**src/rtl/uart_receiver.sv**
```systemverilog
// 8N1 UART receiver: two-flop input sync, mid-bit start validation,
// LSB-first data sampling at bit centres, stop-bit check, and a
// ready/read handshake with sticky overrun and framing-error flags.
module uart_receiver #(
    parameter int CLKS_PER_BIT = 1250,
    parameter int HALF_BIT     = CLKS_PER_BIT / 2
) (
    input  logic       i_Clk_12MHz,
    input  logic       i_Reset_n,
    input  logic       i_Rx,
    input  logic       i_Rd_En,
    output logic [7:0] o_Data_Out,
    output logic       o_Rx_Ready,
    output logic       o_Overrun,
    output logic       o_Frame_Err
);

    localparam int CNT_W = $clog2(CLKS_PER_BIT);
    localparam logic [CNT_W-1:0] CNT_LAST = CNT_W'(CLKS_PER_BIT - 1);
    localparam logic [CNT_W-1:0] CNT_HALF = CNT_W'(HALF_BIT - 1);

    typedef enum logic [2:0] {
        S_IDLE  = 3'd0,
        S_START = 3'd1,
        S_DATA  = 3'd2,
        S_STOP  = 3'd3,
        S_BREAK = 3'd4
    } state_t;

    state_t           state_q, state_d;
    logic             sync1_q, sync1_d;
    logic             rx_s_q, rx_s_d;     // synchronised line; every decision uses this
    logic [CNT_W-1:0] cnt_q, cnt_d;
    logic [2:0]       bit_idx_q, bit_idx_d;
    logic [7:0]       shift_q, shift_d;
    logic [7:0]       data_q, data_d;
    logic             ready_q, ready_d;
    logic             ovr_q, ovr_d;
    logic             fe_q, fe_d;

    // State register and all datapath flops; reset abandons any frame in flight.
    always_ff @(posedge i_Clk_12MHz) begin
        // NOTE: sequential state uses <= so every flop samples pre-edge values.
        if (!i_Reset_n) begin
            state_q   <= S_IDLE;
            sync1_q   <= 1'b1;
            rx_s_q    <= 1'b1;
            cnt_q     <= '0;
            bit_idx_q <= '0;
            shift_q   <= '0;
            data_q    <= '0;
            ready_q   <= 1'b0;
            ovr_q     <= 1'b0;
            fe_q      <= 1'b0;
        end else begin
            state_q   <= state_d;
            sync1_q   <= sync1_d;
            rx_s_q    <= rx_s_d;
            cnt_q     <= cnt_d;
            bit_idx_q <= bit_idx_d;
            shift_q   <= shift_d;
            data_q    <= data_d;
            ready_q   <= ready_d;
            ovr_q     <= ovr_d;
            fe_q      <= fe_d;
        end
    end

    // Next-state, bit timing, shifting and handshake flag logic.
    always_comb begin
        // NOTE: every _d gets a default first so no path can infer a latch.
        state_d   = state_q;
        sync1_d   = i_Rx;
        rx_s_d    = sync1_q;
        cnt_d     = '0;
        bit_idx_d = bit_idx_q;
        shift_d   = shift_q;
        data_d    = data_q;
        ready_d   = ready_q;
        ovr_d     = ovr_q;
        fe_d      = fe_q;

        // A read clears the flags; a same-cycle load or frame error below overrides.
        if (i_Rd_En) begin
            ready_d = 1'b0;
            ovr_d   = 1'b0;
            fe_d    = 1'b0;
        end

        case (state_q)
            S_IDLE: begin
                if (!rx_s_q) state_d = S_START;
            end
            S_START: begin
                if (cnt_q == CNT_HALF) begin
                    if (!rx_s_q) begin
                        state_d   = S_DATA;
                        bit_idx_d = '0;
                    end else begin
                        state_d = S_IDLE;   // too short to be a start bit
                    end
                end else begin
                    cnt_d = cnt_q + 1'b1;
                end
            end
            S_DATA: begin
                if (cnt_q == CNT_LAST) begin
                    shift_d   = {rx_s_q, shift_q[7:1]};
                    bit_idx_d = bit_idx_q + 1'b1;
                    if (bit_idx_q == 3'd7) state_d = S_STOP;
                end else begin
                    cnt_d = cnt_q + 1'b1;
                end
            end
            S_STOP: begin
                if (cnt_q == CNT_LAST) begin
                    if (rx_s_q) begin
                        data_d  = shift_q;
                        ready_d = 1'b1;
                        if (ready_q && !i_Rd_En) ovr_d = 1'b1;
                        state_d = S_IDLE;   // re-armed at mid-stop for back-to-back frames
                    end else begin
                        fe_d    = 1'b1;
                        state_d = S_BREAK;
                    end
                end else begin
                    cnt_d = cnt_q + 1'b1;
                end
            end
            S_BREAK: begin
                // Wait for the line to return high so a held-low line is not decoded as 8'h00s.
                if (rx_s_q) state_d = S_IDLE;
            end
            default: state_d = S_IDLE;
        endcase
    end

    assign o_Data_Out  = data_q;
    assign o_Rx_Ready  = ready_q;
    assign o_Overrun   = ovr_q;
    assign o_Frame_Err = fe_q;

endmodule

```
**config.mk**
```make
export PLATFORM = ihp-sg13g2
export DESIGN_NAME = uart_receiver
export DESIGN_NICKNAME = d
export VERILOG_FILES = /design/src/rtl/uart_receiver.sv
export SDC_FILE = /design/constraint.sdc
export NUM_CORES = 1
export LEC_CHECK = 0
export ABC_AREA = 0
export BUFFER_PORTS_ARGS = -buffer_cell sg13g2_buf_2
export CORE_MARGIN = 20
export CORE_UTILIZATION = 55
export DETAILED_ROUTE_END_ITERATION = 8
export GPL_ROUTABILITY_DRIVEN = 1
export HOLD_SLACK_MARGIN = 0.1
export PLACE_DENSITY_LB_ADDON = 0.15
export RECOVER_POWER = 50
export SYNTH_ARGS = -nofsm -noshare
export SYNTH_HDL_FRONTEND = slang
export SYNTH_SLANG_ARGS = --single-unit
```
**constraint.sdc**
```tcl
create_clock -name i_Clk_12MHz -period 1.4 [get_ports i_Clk_12MHz]
set_input_delay 0.21 -clock i_Clk_12MHz [delete_from_list [all_inputs] [get_ports i_Clk_12MHz]]
set_output_delay 0.21 -clock i_Clk_12MHz [all_outputs]
set_load 0.05 [all_outputs]
```
==> results by stage, run 1 <==
Timing:
- Across all setup checks in the final design, the least slack found is approximately 0.17 ns.
- The number of pins with negative max-slew slack in the final report was 0.
- Setup violations remaining at the end of the flow were counted as 0.
- For this run, the top clock speed supported by timing is 815 MHz.
- The final-report hold violation count was 0.
- Adding up every negative setup slack in the final design gives 0 ns.
- The number of max-fanout violations in the final report is 0.
- For the pin with the worst max-slew slack, the measured transition is ~0.24 ns.
- The smallest clock period supported by the final layout is computed as 1.23 ns.
- Setup repair after global routing left no endpoint under its margin.
- The share of the clock period used by the worst path is 0.877.
- Measured against its own limit, the worst slew margin works out to 0.903.
- The worst-case clock skew is 0.00817 ns.

Global route:
- The total routing usage reported by global routing is 0.0585.
- The number of global-route vias before repair is roughly 1,600.
- After global routing the overflow that remains totals 0.
- Entering global routing, the biggest net connects 9 pins.
- The global-route wire length before repair is between 8 and 9 mm.
- The initial antenna violation count is 0.

Routing:
- For this block, the routed nets add up to 5.28 mm of wire.
- After detailed routing, the average wire length per cell comes to a little over 20 microns.
- The first routing iteration left 116 violations.
- The mean number of vias per cell is ~5.5.
- The number of detailed-route iterations in the first pass is 4.
- The overall via count from detail_route is between 1,000 and 1,500.
- In the routed design, unresolved DRC markers number 0.
- The number of routed nets with antenna violations is 0.

Pwr:
- The power density over the cells is between 500 and 600 nW/um^2.
- Across the VDD grid, the largest voltage drop is ~0.0038 V.
- For this design the static power due to leakage is between 0.1 and 0.15 uW.

Outcome:
- The flow ran to the end, and the final reports show no timing, DRC or antenna violations.

Synthesis:
- In this run the mean area of a mapped cell was between 15 and 20 sq um.
- After synthesis the cells add up to 3460 sq um.
- For this run, the register share of the synthesized area comes to 0.538.
- The area share of the largest cell type after synthesis is 0.538.
- The number of distinct library cells after synthesis is 30.
- The instance count of the mapped netlist is between 150 and 200.
- In this run, synthesis produced a sequential element count of 38.
- The largest total area in the synthesized netlist belongs to sg13g2_dfrbpq_1.
- For this run, the number of Yosys warnings is 1.
- Ranked by total cell area, the synthesized netlist is headed by sg13g2_dfrbpq_1 (54%), sg13g2_mux2_1 (4.7%), sg13g2_nand2_1 (4.6%), sg13g2_and2_1 (3.7%), sg13g2_nand3_1 (3.7%).

Clock network:
- The H-tree was split into 3 levels.
- The number of buffers added by the clock tree synthesis step is 9.
- The number of sinks on the clock net is 38.
- The count of hold-fix buffers inserted at cts is 0.
- The clock tree from TritonCTS is done.
- The clock latency reported for the late side of the worst-skew pair is between 0.2 and 0.25 ns.
- The post-CTS clock slew at the launch and capture registers of the worst setup and hold paths is 0.04 ns.
- The clock passes through at most 2 buffers.
- The clock tree root driver cell is sg13g2_buf_4.

Finish:
- The layout net count is about 270.
- In the final layout, the share of cells above drive strength 1 is 0.0575.
- Registers take 1860 sq um.
- Fill cells in the final layout number 310.
- The antenna diode instance count is 0.
- The multi-input combinational cell area is roughly 1500 sq um.
- From synthesis to final layout, the design area changed by 14.7%.

Die:
- The die extent in y is around 120 microns.
- The placement row count is 20.
- The die footprint is between 10,000 and 15,000 sq um.
- The number of ports placed on the die boundary is 15.
- Measured along the x axis, the die boundary spans between 100 and 150 microns.
- Tap insertion was completed with 0 tapcells.
- The placeable core region is a little under 6000 sq um.
- The effective utilization at floorplan is 0.582.

Worst hold path:
- The number of cells on the worst hold path is 2.
- For hold timing, the worst endpoint is rx_s_d.
- The hold path startpoint is i_Rx.
- The class of the tightest hold or removal check is input pin to register.

Placed design:
- At the end of routability-driven placement, the weighted congestion stood at approximately 0.48.
- The count of buffers added on input and output ports is 14.
- The setup slack at placement is 0.133 ns.
- The placed wire-length estimate is about 4 mm.

Critical path:
- Counting cells, the worst reg-to-reg path comes to 6.
- Of all nets on the critical path, the largest fanout is 7.
- Setup slack on the worst reg-to-reg path comes out at roughly 0.17 ns.
- The launch point of the worst reg-to-reg path is cnt_q[0].
- The startpoint type of the worst setup path is a register.
- The required arrival time at the worst endpoint is around 1.5 ns.
- The critical path is of the register to register type.
- The endpoint of the worst-slack reg-to-reg timing path is o_Data_Out[6].
- STA classifies the critical path endpoint as a register.
- For the worst setup path, the data arrival time is approximately 1.3 ns.

Flow run:
- Across the run, the number of max-cap violations was 0.
## placed cells by master (no fill, tap or decap), types with 2 or more instances in the layout
cell              n
sg13g2_a21o_1     2
sg13g2_a21oi_1    5
sg13g2_a22oi_1    3
sg13g2_and2_1    14
sg13g2_and3_1     3
sg13g2_and4_1     5
sg13g2_buf_1     25
sg13g2_buf_2      4
sg13g2_buf_4      9
sg13g2_dfrbpq_1  38
sg13g2_inv_1      5
sg13g2_mux2_1     9
sg13g2_nand2_1   22
sg13g2_nand2b_1   9
sg13g2_nand3_1   14
sg13g2_nand3b_1   3
sg13g2_nor2_1    10
sg13g2_nor2b_1    3
sg13g2_nor3_1     7
sg13g2_nor4_1     2
sg13g2_o21ai_1   13
sg13g2_or2_1      4
sg13g2_tiehi     38
sg13g2_xnor2_1    4
sg13g2_xor2_1     6
## state kept, by name, indices dropped and copies added, names as in the netlist
signal,cells
bit_idx_q,3
cnt_q,11
o_Data_Out,8
o_Frame_Err,1
o_Overrun,1
o_Rx_Ready,1
rx_s_d,1
rx_s_q,1
shift_q,8
state_q,3
## worst max-delay path by stage
| stage | startpoint | to | slack (ns) | cells after the start |
|---|---|---|---|---|
| 5_1_grt | cnt_q[0] | o_Data_Out[4] | 0.04 | 6 |
| 2_1_floorplan | cnt_q[2] | o_Overrun | 0.25 | 7 |
| 3_5_place_dp | cnt_q[2] | state_q[2] | 0.13 | 6 |
| 3_3_place_gp | cnt_q[5] | state_q[2] | 0.15 | 6 |
| 4_1_cts | cnt_q[2] | state_q[2] | 0.13 | 6 |
| 6_report | cnt_q[0] | o_Data_Out[6] | 0.17 | 6 |
## power breakdown
part	switching, uW	internal (uW)	total, uW
combinational	31.1	11.6	42.7
sequential	3.26	1460	1470
clock	242	239	481
## Yosys cell counts, drive strengths merged
cell type	n
dfrbpq	38
nand2	22
and2	14
nand3	14
o21ai	13
nor2	10
mux2	9
nand2b	9
buf	8
nor3	8
xor2	6
a21oi	5
and4	5
or2	4
xnor2	4
a22oi	3
and3	3
inv	3
nand3b	3
nor2b	3
nor4	3
a21o	2
nand4	1
or3	1
tiehi	1
## final cells by class
class / instances / area share
Multi-Input combinational cell: 142 / 0.367
Timing Repair Buffer: 29 / 0.0548
Sequential cell: 38 / 0.469
Inverter: 3 / 0.00411
Clock buffer: 9 / 0.0329
Tie cell: 38 / 0.0695
Clock inverter: 2 / 0.00274
## per-stage QoR
| step | cell area (sq um) | util | total power [uW] | hold slack, ns | cells |
|---|---|---|---|---|---|
| floorplan | 3730 | - | 1510 | 0.253 | 229 |
| global placement | 3850 | 0.647 | 1520 | 0.260 | 250 |
| detailed placement | 3850 | 0.647 | 1530 | 0.280 | 250 |
| CTS | 3990 | 0.670 | 2010 | 0.131 | 261 |
| global route | 3970 | 0.667 | 2050 | 0.124 | 261 |
| finish | 3970 | 0.667 | 1990 | 0.142 | 261 |
## critical path, stage by stage (launching register included)
cell,delay (ns)
sg13g2_dfrbpq_1,0.26
sg13g2_nand2_1,0.12
sg13g2_nor3_1,0.16
sg13g2_and4_1,0.22
sg13g2_buf_1,0.17
sg13g2_nand3_1,0.13
sg13g2_o21ai_1,0.05
## metal layers
metal	routed length (microns)	global-route usage
Metal4	98	0
Metal2	2890	0.152
Metal3	2290	0.0897
Metal5	0	0
## timing repair
action | 4_1_cts | 5_1_grt
gates resized for setup | 0 | 1
endpoints found under the setup margin | 0 | 1
setup buffers | 0 | 0
## logic make-up (layout without fill, tap and decap cells)
family / after synthesis / count (layout) / share of synthesized area
and+or+nand+nor: 100 / 100 / 0.268
DFF: 38 / 38 / 0.538
AOI/OAI and AO/OA: 23 / 23 / 0.0639
buffers and inverters: 11 / 43 / 0.0393
xor gates and xnor gates: 10 / 10 / 0.0419
muxes: 9 / 9 / 0.0472
other: 1 / 38 / 0.00210
Power figures use the tool's default switching activity.
==> run 2: changes to the inputs <==
- PLACE_DENSITY_LB_ADDON: 0.15 -> 0.1
- RECOVER_POWER: 50 -> not set
==> run 2 against run 1 <==
  * Global-route usage down 0.11 points
  * Cell area increased by 0.96%
  * Maximum frequency is 3.8% lower
  * Sequential share of layout area down 0.45 points
  * Total power hardly changed
  * Core utilization is 0.64 points higher
  * Register-to-register slack got worse by 0.05 ns
  * Critical path type unchanged
  * Critical endpoint is now o_Overrun
  * Largest cell class unchanged
==> results by stage, run 2 (synthesized netlist as in run 1, its figures left out) <==
Critical path:
- The largest driver fanout on the critical path is 8 (was 7).
- The startpoint type of the worst setup path is a register (unchanged).
- The start-to-end type of the worst setup path is register to register (unchanged).
- The cell at the slowest stage of the critical path is sg13g2_nor4_2 (was sg13g2_dfrbpq_1).
- The category of the worst setup path capture point was a register (unchanged).
- The arrival time of data at the critical path endpoint is 1.38 ns (was 1.33 ns).
- List of cells traversed by the critical path: nand2b_1, nor4_2, and4_1, buf_1, nand3_1, nand2_1 (was nand2_1, nor3_1, and4_1, buf_1, nand3_1, o21ai_1).
- The required arrival time at the worst endpoint came to 1.50 ns (about the same).
- The maximum cell stage delay along the critical path came to 0.25 ns (was 0.26 ns).

Timing:
- The number of max-fanout violations in the final report came to 0 (unchanged).
- The measured slew at the worst slew-check pin is 0.237 ns (was 0.243 ns).
- The top achievable clock speed was 783 MHz (was 815 MHz).
- The share of the clock period used by the worst path is 0.912 (was 0.877).
- The relative slew slack came to 0.906 (was 0.903).
- The minimum clock period is 1.28 ns (was 1.23 ns).
- The worst hold margin is 0.146 ns (was 0.142 ns).
- The total negative slack came to 0 ns (unchanged).
- RSZ-0062 raised after global routing: no (unchanged).
- The number of pins with negative max-slew slack in the final report came to 0 (unchanged).
- The setup-violating endpoint count in the final report was 0 (unchanged).
- The final-report hold violation count came to 0 (unchanged).
- The worst-case clock skew is 0.00525 ns (was 0.00817 ns).

Placed design:
- The last weighted congestion value of the routability-driven placer is 0.488 (was 0.484).
- The number of buffer cells added on primary ports is 14 (unchanged).
- The placed wire-length estimate is 4.24 mm (was 3.99 mm).
- The post-placement cell area is 3830 sq um (was 3850 sq um).

Routing:
- The number of detailed-route iterations in the first pass is 4 (unchanged).
- The number of routed nets with antenna violations is 0 (unchanged).
- The starting DRC count in detailed routing is 108 (was 116).
- The overall via count from detail_route is 1,471 (was 1,436).
- The average wire length per cell after detail routing is 20.8 microns (was 20.2 microns).
- The number of design rule violations left after detail routing is 0 (unchanged).
- The total detailed-routing wirelength is 5.47 mm (was 5.28 mm).
- The mean number of vias per cell is 5.59 (was 5.50).

Die:
- The effective utilization at floorplan is 0.582 (unchanged).
- The die footprint is 14,200 sq um (unchanged).
- The placement row count is 20 (unchanged).
- The placeable core region came to 5950 sq um (unchanged).
- The number of ports placed on the die boundary was 15 (unchanged).
- The die extent in y is 119 microns (unchanged).
- The die extent in x is 119 microns (unchanged).
- The total number of tap cells is 0 (unchanged).

Clock network:
- The buffer depth of the longest clock path was 2 (unchanged).
- The number of buffers added by the clock tree synthesis step is 9 (unchanged).
- The post-CTS clock slew at the launch and capture registers of the worst setup and hold paths was 0.04 ns (about the same).
- The clock latency reported for the late side of the worst-skew pair was 0.22 ns (was 0.23 ns).
- The number of sinks on the clock net came to 38 (unchanged).
- The clock tree root driver cell is sg13g2_buf_4 (unchanged).
- The clock tree from TritonCTS is done (unchanged).
- The number of H-tree branching levels is 3 (unchanged).

Pwr:
- The leakage power is 0.138 uW (was 0.137 uW).
- The total power after layout is 1990 uW (about the same).
- The worst vdd rail ir drop was 0.00377 V (was 0.00382 V).
- The power density over the cells is 497 nW/um^2 (was 502 nW/um^2).

Finish:
- The signed area change from the synthesized netlist to the final layout is 15.8% (was 14.7%).
- The register with the most flip-flops was cnt_q (unchanged).
- The area of all placed cells without fillers is 4010 sq um (was 3970 sq um).
- The antenna diode instance count was 0 (unchanged).
- Top library cells by usage in the layout, fill and taps aside: sg13g2_dfrbpq_1 (38), sg13g2_tiehi (38), sg13g2_nand2_1 (22) (was sg13g2_dfrbpq_1 (38), sg13g2_tiehi (38), sg13g2_buf_1 (25)).
- The layout net count is 267 (was 265).
- The number of flip-flops under the largest register name is 11 (unchanged).
- The layout cell share with drive strength beyond 1 was 0.106 (was 0.0575).

Global route:
- The initial antenna violation count is 0 (unchanged).
- The total routing usage reported by global routing came to 0.0574 (was 0.0585).
- The pin count of the biggest net entering global routing is 9 (unchanged).
- The global-route wire length before repair was 8.94 mm (was 8.96 mm).
- The number of global-route vias before repair is 1,520 (was 1,554).
- The total grt overflow was 0 (unchanged).

Outcome:
- Outcome: finished, final reports clean (unchanged).

Flow run:
- The number of maximum-capacitance violations was 0 (unchanged).

Worst hold path:
- The class of the tightest hold or removal check is input pin to register (unchanged).
[run 2: worst max-delay path: cells and delay by family, from the launching register on]
family,cells,cell delay [ns]
simple gates,5,0.77
flops,1,0.21
buf+inv,1,0.17
[run 2: final cells by class]
class | count | area [sq um]
Fill cell | 304 | 1940
Sequential cell | 38 | 1860
Multi-Input combinational cell | 142 | 1460
Tie cell | 38 | 276
Timing Repair Buffer | 31 | 256
Clock buffer | 9 | 131
Inverter | 3 | 16.3
Clock inverter | 2 | 10.9
[run 2: metal layers]
layer   part of all wire  track usage  wire length [microns]
Metal3              0.44       0.0902                   2430
Metal2              0.53        0.146                   2870
Metal5                 0            0                      0
Metal4             0.031     0.000681                    169
[run 2: path summary, 6_finish.rpt]
check	from	endpoint	slack [ns]	cells after the start
min reg2reg	rx_s_d	rx_s_q	0.28	1
min	i_Rx	rx_s_d	0.15	2
max reg2reg	cnt_q[2]	o_Overrun	0.12	6
max	cnt_q[2]	o_Overrun	0.12	6
[run 2: timing repair]
action                     CTS  global route
resized for setup            0             3
hold buffers                 0             0
setup buffers                0             4
setup endpoints to repair    0             3
[run 2: stage by stage]
step / worst slack [ns] / std cells / utilization
after floorplan: 0.255 / 229 / -
after CTS: 0.0953 / 259 / 0.668
after detailed placement: 0.107 / 248 / 0.644
final: 0.124 / 263 / 0.673
after global placement: 0.152 / 248 / 0.644
after global routing: 0.0120 / 263 / 0.673
[run 2: power breakdown]
group / total, uW / switching [uW] / internal [uW]
registers: 1470 / 2.70 / 1460
clock network: 481 / 242 / 240
logic: 42.5 / 30.8 / 11.7
total: 1990 / 275 / 1720
==> run 3: changes to the inputs <==
- CORE_ASPECT_RATIO: not set -> 1.25
==> run 3 against run 2 <==
  * Hold slack gained 0.0070 ns
  * Routed wire length down 6.1%
  * Core utilization grew 0.56 points
  * Clock skew is 0.0028 ns higher
  * Die area increased by 0.28%
  * Clock power barely moved
  * Sequential cell count unchanged
  * Total power hardly changed
  * Maximum frequency rose by 2.8%
  * Worst setup slack better by 0.034 ns
  * Critical path depth is the same
  * Largest cell class unchanged
  * Largest power group unchanged
==> results by stage, run 3 (synthesized netlist as in run 1, its figures left out) <==
Global route:
- The global-route wire length before repair is 8.60 mm (was 8.94 mm).
- The total grt overflow is 0 (unchanged).
- The total routing usage reported by global routing came to 0.0556 (was 0.0574).
- The pin count of the biggest net entering global routing is 9 (unchanged).
- The initial antenna violation count came to 0 (unchanged).
- The number of global-route vias before repair is 1,459 (was 1,520).

Die:
- The placement row count came to 22 (was 20).
- The die footprint is 14,300 sq um (was 14,200 sq um).
- The die extent in x is 111 microns (was 119 microns).
- The effective utilization at floorplan is 0.590 (was 0.582).
- The total number of tap cells came to 0 (unchanged).
- The placeable core region is 5870 sq um (was 5950 sq um).
- The die extent in y was 129 microns (was 119 microns).
- The number of ports placed on the die boundary came to 15 (unchanged).

Clock network:
- The post-CTS clock slew at the launch and capture registers of the worst setup and hold paths is 0.04 ns (about the same).
- The number of sinks on the clock net was 38 (unchanged).
- The clock tree root driver cell is sg13g2_buf_4 (unchanged).
- The clock tree from TritonCTS is done (unchanged).
- The buffer depth of the longest clock path came to 2 (unchanged).
- The number of buffers inserted by post-CTS setup repair is 0 (unchanged).
- The number of buffers added by the clock tree synthesis step is 9 (unchanged).
- The number of H-tree branching levels is 3 (unchanged).
- The clock latency reported for the late side of the worst-skew pair is 0.23 ns (was 0.22 ns).
- The count of instances resized after the clock tree is built was 0 (unchanged).
- The count of hold-fix buffers inserted at cts is 0 (unchanged).

Timing:
- The measured slew at the worst slew-check pin is 0.219 ns (was 0.237 ns).
- The share of the clock period used by the worst path is 0.887 (was 0.912).
- The number of max-fanout violations in the final report is 0 (unchanged).
- The setup-violating endpoint count in the final report came to 0 (unchanged).
- The worst-case clock skew is 0.00808 ns (was 0.00525 ns).
- The minimum clock period came to 1.24 ns (was 1.28 ns).
- The number of pins with negative max-slew slack in the final report is 0 (unchanged).
- RSZ-0062 raised after global routing: no (unchanged).
- The top achievable clock speed came to 805 MHz (was 783 MHz).
- The relative slew slack is 0.913 (was 0.906).
- The final-report hold violation count is 0 (unchanged).
- The total negative slack is 0 ns (unchanged).

Placed design:
- The placed wire-length estimate is 4.03 mm (was 4.24 mm).
- The last weighted congestion value of the routability-driven placer is 0.506 (was 0.488).
- The number of buffer cells added on primary ports came to 14 (unchanged).

Routing:
- The mean number of vias per cell came to 5.51 (was 5.59).
- The routed length on Metal4 is 80 microns (was 169 microns).
- The total detailed-routing wirelength is 5.14 mm (was 5.47 mm).
- The Metal3 wire length is 2.05 mm (was 2.43 mm).
- The number of routed nets with antenna violations is 0 (unchanged).
- The number of design rule violations left after detail routing is 0 (unchanged).
- The overall via count from detail_route is 1,432 (was 1,471).
- The Metal2 wire length came to 3.00 mm (was 2.87 mm).
- The number of detailed-route iterations in the first pass is 4 (unchanged).
- The average wire length per cell after detail routing came to 19.8 microns (was 20.8 microns).
- The starting DRC count in detailed routing is 88 (was 108).

Critical path:
- The arrival time of data at the critical path endpoint is 1.35 ns (was 1.38 ns).
- The required arrival time at the worst endpoint was 1.50 ns (about the same).
- The start-to-end type of the worst setup path is register to register (unchanged).
- The logic depth of the worst register-to-register path is 6 (unchanged).
- The largest driver fanout on the critical path is 8 (unchanged).
- The startpoint type of the worst setup path was a register (unchanged).
- The category of the worst setup path capture point is a register (unchanged).

Flow run:
- The number of maximum-capacitance violations is 0 (unchanged).

Finish:
- The layout net count is 264 (was 267).
- The signed area change from the synthesized netlist to the final layout came to 15.1% (was 15.8%).
- The antenna diode instance count is 0 (unchanged).
- The register with the most flip-flops is cnt_q (unchanged).
- The number of flip-flops under the largest register name is 11 (unchanged).
- Top library cells by usage in the layout, fill and taps aside: sg13g2_dfrbpq_1 (38), sg13g2_tiehi (38), sg13g2_nand2_1 (22) (unchanged).
- The layout cell share with drive strength beyond 1 came to 0.104 (was 0.106).

Worst hold path:
- The class of the tightest hold or removal check is input pin to register (unchanged).
- The number of cells on the worst hold path is 2 (unchanged).

Pwr:
- The worst vdd rail ir drop was 0.00417 V (was 0.00377 V).
- The leakage power was 0.133 uW (was 0.138 uW).
- The total power after layout is 1990 uW (about the same).
- The power density over the cells was 499 nW/um^2 (was 497 nW/um^2).

Outcome:
- Outcome: finished, final reports clean (unchanged).
run 3: changes by cell type in the layout (fill, tap and decap cells not counted), sizes merged:
cell / before / now
buf: 40 / 37
run 3: final cells by class:
class                   count  area, sq um
fillers                   295         1880
flip-flops and latches     38         1860
multi-input cells         142         1460
tie cells                  38          276
repair buffers             28          232
clock buffers               9          131
inverters                   3         16.3
clock inverters             2         10.9
run 3: path summary, 6_finish.rpt:
check,to,startpoint,slack [ns]
worst max-delay path,shift_q[6],cnt_q[4],0.16
worst min-delay path,rx_s_d,i_Rx,0.15
worst max register to register,shift_q[6],cnt_q[4],0.16
worst min register to register,rx_s_q,rx_s_d,0.27
run 3: per-layer routing:
metal | GRT usage | share of wire | up-vias
Metal5 | 0 | 0 | -
Metal2 | 0.153 | 0.58 | 632
Metal3 | 0.0800 | 0.40 | 13
Metal1 | - | - | 787
Metal4 | 0 | 0.016 | 0
run 3: per-stage QoR:
| step | area (sq um) | util | setup slack [ns] | cells | hold WS [ns] |
|---|---|---|---|---|---|
| floorplan | 3730 | - | 0.255 | 229 | 0.253 |
| global placement | 3840 | 0.655 | 0.204 | 249 | 0.256 |
| detailed placement | 3840 | 0.655 | 0.191 | 249 | 0.261 |
| CTS | 3980 | 0.679 | 0.165 | 260 | 0.139 |
| global route | 3980 | 0.679 | 0.0855 | 260 | 0.134 |
| finish | 3980 | 0.679 | 0.158 | 260 | 0.153 |
run 3: critical path, stage by stage (launching register included):
cell and delay [ns]:
sg13g2_dfrbpq_1 0.23, sg13g2_or2_1 0.15, sg13g2_nor3_2 0.18, sg13g2_nand3_1 0.14, sg13g2_buf_2 0.17, sg13g2_mux2_1 0.16
sg13g2_and2_1 0.10
run 3: report_power, final:
group	switching (uW)	total, uW	internal, uW
Sequential	2.83	1470	1460
Clock	241	480	240
Combinational	30.2	42.0	11.7
Total	274	1990	1720
